<file path="config.mk">
export PLATFORM = asap7
export DESIGN_NAME = chan_select_writer
export DESIGN_NICKNAME = d
export VERILOG_FILES = /design/src/rtl/chan_select_writer.sv
export SDC_FILE = /design/constraint.sdc
export NUM_CORES = 2
export LEC_CHECK = 0
export BUFFER_PORTS_ARGS = -buffer_cell BUFx2_ASAP7_75t_R
export CAP_MARGIN = 30
export CORE_ASPECT_RATIO = 1.2
export CORE_UTILIZATION = 65
export CORNER = TC
export DETAILED_ROUTE_END_ITERATION = 10
export MAX_ROUTING_LAYER = M5
export PLACE_DENSITY = 0.94
export SLEW_MARGIN = 20
export SYNTH_ARGS = -nofsm -noshare
export SYNTH_HDL_FRONTEND = slang
export SYNTH_SLANG_ARGS = --single-unit
</file>
<file path="constraint.sdc">
# times in ps, capacitances in fF
create_clock -name clk -period 550 [get_ports clk]
set_input_delay 27.5 -clock clk [delete_from_list [all_inputs] [get_ports clk]]
set_output_delay 27.5 -clock clk [all_outputs]
set_load 1 [all_outputs]
</file>
<file path="src/rtl/chan_select_writer.sv">
// Channelizer down-select mask writer.
// Holds the per-bin enable mask and streams it on commit or FFT size change.
module chan_select_writer #(
  parameter int FFT_SIZE_WIDTH = 12,
  parameter int MAX_WORDS      = 64,
  parameter int ADDR_WIDTH     = 6
) (
  input  logic                      clk,
  input  logic                      aresetn,
  input  logic                      cfg_wr_en,
  input  logic [ADDR_WIDTH-1:0]     cfg_wr_addr,
  input  logic [31:0]               cfg_wr_data,
  output logic                      cfg_wr_err,
  input  logic                      commit,
  input  logic [FFT_SIZE_WIDTH-1:0] fft_size,
  output logic                      busy,
  output logic                      m_axis_select_tvalid,
  output logic [31:0]               m_axis_select_tdata,
  output logic                      m_axis_select_tlast,
  input  logic                      m_axis_select_tready
);

  localparam int NW_W = ADDR_WIDTH + 1;
  localparam logic [FFT_SIZE_WIDTH-1:0] SZ_MIN = FFT_SIZE_WIDTH'(8);
  localparam logic [FFT_SIZE_WIDTH-1:0] SZ_32  = FFT_SIZE_WIDTH'(32);
  localparam logic [FFT_SIZE_WIDTH-1:0] SZ_MAX = FFT_SIZE_WIDTH'(MAX_WORDS * 32);
  localparam logic [FFT_SIZE_WIDTH-1:0] SZ_RST = FFT_SIZE_WIDTH'(128);

  typedef enum logic [1:0] {IDLE, LOAD, SEND} state_t;

  state_t                    state_q, state_d;
  logic [31:0]               mask_q [MAX_WORDS];
  logic [ADDR_WIDTH-1:0]     idx_q, idx_d;
  logic [FFT_SIZE_WIDTH-1:0] size_q, size_d;
  logic [FFT_SIZE_WIDTH-1:0] size_l_q, size_l_d;
  logic [NW_W-1:0]           nw_q, nw_d;
  logic                      pend_q, pend_d;
  logic                      busy_q, busy_d;
  logic                      err_q, err_d;
  logic                      tvalid_q, tvalid_d;
  logic                      tlast_q, tlast_d;
  logic [31:0]               tdata_q, tdata_d;

  logic                      size_chg, req;
  logic [FFT_SIZE_WIDTH-1:0] new_size;
  logic [NW_W-1:0]           new_nw;
  logic [ADDR_WIDTH-1:0]     idx_nx;
  logic [31:0]               keep, cur_word, nxt_word;
  logic                      cur_last, nxt_last, hs;

  // Sizes other than a power of two in 8..1024 fall back to the full 2048.
  function automatic logic [FFT_SIZE_WIDTH-1:0] dec_size(
    input logic [FFT_SIZE_WIDTH-1:0] s
  );
    logic pow2;
    pow2 = (s & (s - FFT_SIZE_WIDTH'(1))) == '0;
    if (pow2 && s >= SZ_MIN && s < SZ_MAX) return s;
    return SZ_MAX;
  endfunction

  // Mask storage; writes are only accepted while not streaming.
  always_ff @(posedge clk or negedge aresetn) begin
    if (!aresetn) begin
      for (int i = 0; i < MAX_WORDS; i++) mask_q[i] <= '0;
    end else if (cfg_wr_en && !busy_q) begin
      mask_q[cfg_wr_addr] <= cfg_wr_data;
    end
  end

  // Request detection, word fetch and size decode.
  always_comb begin
    size_chg = (fft_size != '0) && (fft_size != size_l_q);
    req      = commit | size_chg;
    new_size = dec_size(fft_size);
    new_nw   = (new_size < SZ_32) ? NW_W'(1) : NW_W'(new_size >> 5);
    idx_nx   = idx_q + ADDR_WIDTH'(1);
    keep     = (size_q < SZ_32) ? ~(32'hFFFF_FFFF << size_q[4:0]) : '1;
    cur_word = mask_q[idx_q] & keep;
    nxt_word = mask_q[idx_nx] & keep;
    cur_last = {1'b0, idx_q} == (nw_q - NW_W'(1));
    nxt_last = {1'b0, idx_nx} == (nw_q - NW_W'(1));
    hs       = tvalid_q & m_axis_select_tready;
  end

  // Next-state logic for the stream FSM and its datapath.
  always_comb begin
    state_d  = state_q;
    idx_d    = idx_q;
    size_d   = size_q;
    nw_d     = nw_q;
    pend_d   = pend_q;
    busy_d   = busy_q;
    tvalid_d = tvalid_q;
    tlast_d  = tlast_q;
    tdata_d  = tdata_q;
    size_l_d = size_chg ? fft_size : size_l_q;
    err_d    = cfg_wr_en & busy_q;
    unique case (state_q)
      IDLE: begin
        if (req) begin
          size_d  = new_size;
          nw_d    = new_nw;
          idx_d   = '0;
          busy_d  = 1'b1;
          state_d = LOAD;
        end
      end
      LOAD: begin
        if (req) pend_d = 1'b1;
        tdata_d  = cur_word;
        tvalid_d = 1'b1;
        tlast_d  = cur_last;
        state_d  = SEND;
      end
      SEND: begin
        if (req) pend_d = 1'b1;
        if (hs && !tlast_q) begin
          idx_d   = idx_nx;
          tdata_d = nxt_word;
          tlast_d = nxt_last;
        end else if (hs) begin
          tvalid_d = 1'b0;
          tlast_d  = 1'b0;
          if (pend_q || req) begin
            pend_d  = 1'b0;
            size_d  = new_size;
            nw_d    = new_nw;
            idx_d   = '0;
            state_d = LOAD;
          end else begin
            busy_d  = 1'b0;
            state_d = IDLE;
          end
        end
      end
      default: state_d = IDLE;
    endcase
  end

  // State and output registers.
  always_ff @(posedge clk or negedge aresetn) begin
    if (!aresetn) begin
      state_q  <= IDLE;
      idx_q    <= '0;
      size_q   <= SZ_RST;
      size_l_q <= SZ_RST;
      nw_q     <= NW_W'(4);
      pend_q   <= 1'b0;
      busy_q   <= 1'b0;
      err_q    <= 1'b0;
      tvalid_q <= 1'b0;
      tlast_q  <= 1'b0;
      tdata_q  <= '0;
    end else begin
      state_q  <= state_d;
      idx_q    <= idx_d;
      size_q   <= size_d;
      size_l_q <= size_l_d;
      nw_q     <= nw_d;
      pend_q   <= pend_d;
      busy_q   <= busy_d;
      err_q    <= err_d;
      tvalid_q <= tvalid_d;
      tlast_q  <= tlast_d;
      tdata_q  <= tdata_d;
    end
  end

  assign cfg_wr_err           = err_q;
  assign busy                 = busy_q;
  assign m_axis_select_tvalid = tvalid_q;
  assign m_axis_select_tdata  = tdata_q;
  assign m_axis_select_tlast  = tlast_q;

endmodule

</file>
==> results.py <==
metrics = {
    "status": {
        "violations": "max-slew violations, negative setup slack",
        "outcome": "complete, but fails checks",
    },
    "timing": {
        "rsz0062_at_grt": "no",
        "skew_ps": 14.9,
        "relSlewSlack_pct": -52.5,
        "slew_viol_final": 89,
        "fmax_ghz": 1.80,
        "setup_viol": 1,
        "hold_viol_final": 0,
        "worst-slew-pin-transition_ps": 488,
        "period_share_pct": 101,
        "setup_slack_ps": -5.47,
        "fin_crit_ps": 555,
    },
    "cts": {
        "cts_buffers": 108,
        "cts-root-buf": "BUFx16f",
        "cts_max_path_buffers": 3,
        "cts-htree-levels": 3,
        "cts.clk_slew.worst_paths_ps": 18,
        "clock_latency_ps": 118,
        "cts.sink_count": 2115,
        "cts_tree": "built",
    },
    "critical_path": {
        "ff2ff_setup_slack_ps": -5,
        "r2r_start": "idx_q[1]$_DFFE_PN0P_",
        "r2r_end": "m_axis_select_tdata[12]$_DFFE_PN0P_",
        "end_kind": "register",
        "worst-setup-path-type": "reg -> reg",
        "worst_r2r_path_depth": 11,
        "path_max_fanout": 91,
        "arrival_ps": 644,
        "crit_path_start_kind": "register",
        "required_ps": 638,
    },
    "die": {
        "num_io_pins": 91,
        "num_rows": 214,
        "die_w_um": 50.4,
        "die_h_um": 60.1,
        "start_util_pct": 65.4,
        "coreArea_mm2": 0.00280,
        "die-area_mm2": 0.00303,
    },
    "power": {
        "p_per_area_mw_per_mm2": 7890,
        "comb_power_share_pct": 46.4,
        "irDropWorstVdd_uv": 5010,
        "clkPwrFrac_pct": 25.6,
        "p_seq_share_pct": 28.0,
        "switchingPower_uw": 5740,
        "power.leakage_uw": 1.66,
        "p_int_uw": 9870,
        "switching_share_pct": 36.8,
    },
    "yosys": {
        "synth.avg_cell_area_um2": 0.139,
        "synthTopCellsByCount": "2725 x AO21x1, 2213 x NOR2x1, 2115 x DFFASRHQNx1, 1331 x BUFx2, 736 x OA211x2",
        "ys_types": 43,
        "ys.flop_type": "DFFASRHQNx1",
        "synth.largest_area_cell": "DFFASRHQNx1",
        "synth-seq-cells": 2115,
        "synthesis.instances": 13100,
        "syn_area_mm2": 0.00183,
        "synth_top_cells_by_area": "DFFASRHQNx1 44%, AO21x1 13%, NOR2x1 11%",
        "async_flop_share_pct": 100,
        "yosysWarnings": 1,
        "ys_seq_area_share_pct": 43.8,
        "yosysMostFrequentCell": "AO21x1",
        "synth_top_area_share_pct": 43.8,
    },
    "final_layout": {
        "seq_area_um2": 802,
        "finalNetCount": 14800,
        "syn2layout_area_growth_pct": 8.14,
        "insertedDiodeCount": 0,
        "drive_gt1_share_pct": 23.0,
        "stdcell_area_mm2": 0.00198,
        "fill_cells": 11700,
        "multi_input_area_um2": 904,
        "fin_util_pct": 70.8,
    },
    "detailed_routing": {
        "drt_iter0_markers": 6053,
        "final_antenna_net_count": 0,
        "wl_per_cell_um": 3.67,
        "drc": 0,
        "drt-pass1-iter-count": 8,
        "vias": 147000,
        "vias_per_cell": 9.61,
        "drt_wl_total_um": 56400,
    },
    "global_route": {
        "grt-ovfl-total": 0,
        "grt_pass1_vias": 124000,
        "grt.total_usage_pct": 27.9,
        "grt_pass1_wl_um": 80200,
        "grt_start_max_net_pins": 141,
    },
    "hold_path": {
        "min_to": "mask_q[1832]$_DFFE_PN0P_",
        "hold_start": "cfg_wr_data[8]",
        "hold_class": "in -> reg",
        "hold_depth": 5,
    },
    "placed_design": {
        "place_hpwl_um": 33700,
        "pre_cts_ws_ps": 73.9,
        "numPortBuffers": 90,
        "place.gp.congestion": 0.735,
        "place_area_mm2": 0.00189,
    },
    "job": {
        "maxCapViolCount": 0,
    },
}
## cell usage in the layout, fill, tap and decap left out, types with 39 or more instances in the layout
cell type    Yosys  final
AND2x2         383    383
AND3x1         113    113
AO21x1        2725   2725
AO221x1        196    196
AO222x2        153    153
AO32x1         180    180
AOI211x1       193    193
AOI21x1         51     51
BUFx10           0     55
BUFx2         1331    287
BUFx24           0    122
BUFx3           66    268
BUFx6f           2    135
DFFASRHQNx1   2115   2115
INVx1          454    451
NAND2x1        483    483
NOR2x1        2213   2213
OA211x2        736    736
OA21x2         495    495
OA22x2          39     39
OA33x2          60     60
OAI21x1        181    181
OAI22x1         55     55
OR2x2          491    491
OR3x1          136    136
OR4x1          143    143
TIEHIx1          1   2115
## worst max-delay path by stage
stage,depth (start not counted),to,slack (ps),start
floorplan,11,m_axis_select_tdata[4]$_DFFE_PN0P_,157,idx_q[1]$_DFFE_PN0P_
global placement,10,m_axis_select_tdata[29]$_DFFE_PN0P_,66,idx_q[2]$_DFFE_PN0P_
detailed placement,10,m_axis_select_tdata[18]$_DFFE_PN0P_,74,idx_q[1]$_DFFE_PN0P_
CTS,9,m_axis_select_tdata[25]$_DFFE_PN0P_,63,idx_q[0]$_DFFE_PN0P_
global route,11,m_axis_select_tdata[12]$_DFFE_PN0P_,20,idx_q[1]$_DFFE_PN0P_
finish,11,m_axis_select_tdata[12]$_DFFE_PN0P_,-5,idx_q[1]$_DFFE_PN0P_
## cells by family after synthesis
family	count (synthesis)	synth area share, %
AND/OR/NAND/NOR	3991	19.2
adder cells (fa/ha/maj)	1	0.00717
flip-flops	2115	43.8
AO/OA/AOI/OAI	5144	29.9
XOR/XNOR	32	0.281
buffers and inverters	1855	6.73
other	1	0.00239
## worst max-delay path: stages, from the launching register on
cell	delay (ps)
DFFASRHQNx1	61
BUFx6f	32
BUFx6f	40
BUFx10	45
AO21x1	57
OA21x2	19
OA211x2	37
AO221x1	39
NOR2x1	14
OA31x2	34
AO221x1	21
AO221x1	24
## registers in the layout, indices dropped and copies added (netlist names)
register,cells
m_axis_select_tlast,1
size_l_q,12
busy,1
pend_q,1
nw_q,1
m_axis_select_tvalid,1
mask_q,2048
cfg_wr_err,1
idx_q,6
m_axis_select_tdata,32
state_q,2
size_q,9
## area by class of cell
class,count,share of cell area [%]
Timing Repair Buffer,751,4.16
Tie cell,2115,4.68
Inverter,455,1.02
Clock buffer,153,2.79
Clock inverter,47,0.305
Multi-Input combinational cell,9168,45.7
Timing Repair inverter,1,0.00442
Sequential cell,2115,40.5
Tap cell,536,0.790
## what timing repair did
action / CTS / global route
endpoints found under the hold margin: 1566 / 234
hold buffers: 162 / 25
endpoints found under the setup margin: 0 / 26
setup buffers: 0 / 9
gates resized for setup: 0 / 9
## per-stage QoR
stage / power, uW / hold WS, ps / cells / TNS (ps)
floorplan: 10300 / 0.832 / 15300 / 0
global placement: 11300 / 35.5 / 14900 / 0
detailed placement: 11400 / 36.1 / 14900 / 0
CTS: 15200 / 0.647 / 15300 / 0
global route: 15800 / 0.702 / 15300 / 0
finish: 15600 / 6.87 / 15300 / -5.47
## power groups by stage
| stage | combinational [uW] | clock (uW) | sequential, uW |
|---|---|---|---|
| floorplan | 5890 | 0 | 4440 |
| global placement | 6840 | 0 | 4460 |
| detailed placement | 6890 | 0 | 4460 |
| CTS | 6950 | 3930 | 4370 |
| global route | 7330 | 4060 | 4370 |
| finish | 7250 | 3990 | 4370 |
## metal layers
layer	up-vias	wire, um	track usage (%)
M1	47000	-	-
M2	77100	12100	47.0
M3	21100	28200	45.9
M4	2179	13700	7.48
M5	0	2360	4.37
M6	0	0	-
M7	-	0	-
Power figures use the tool's default switching activity.
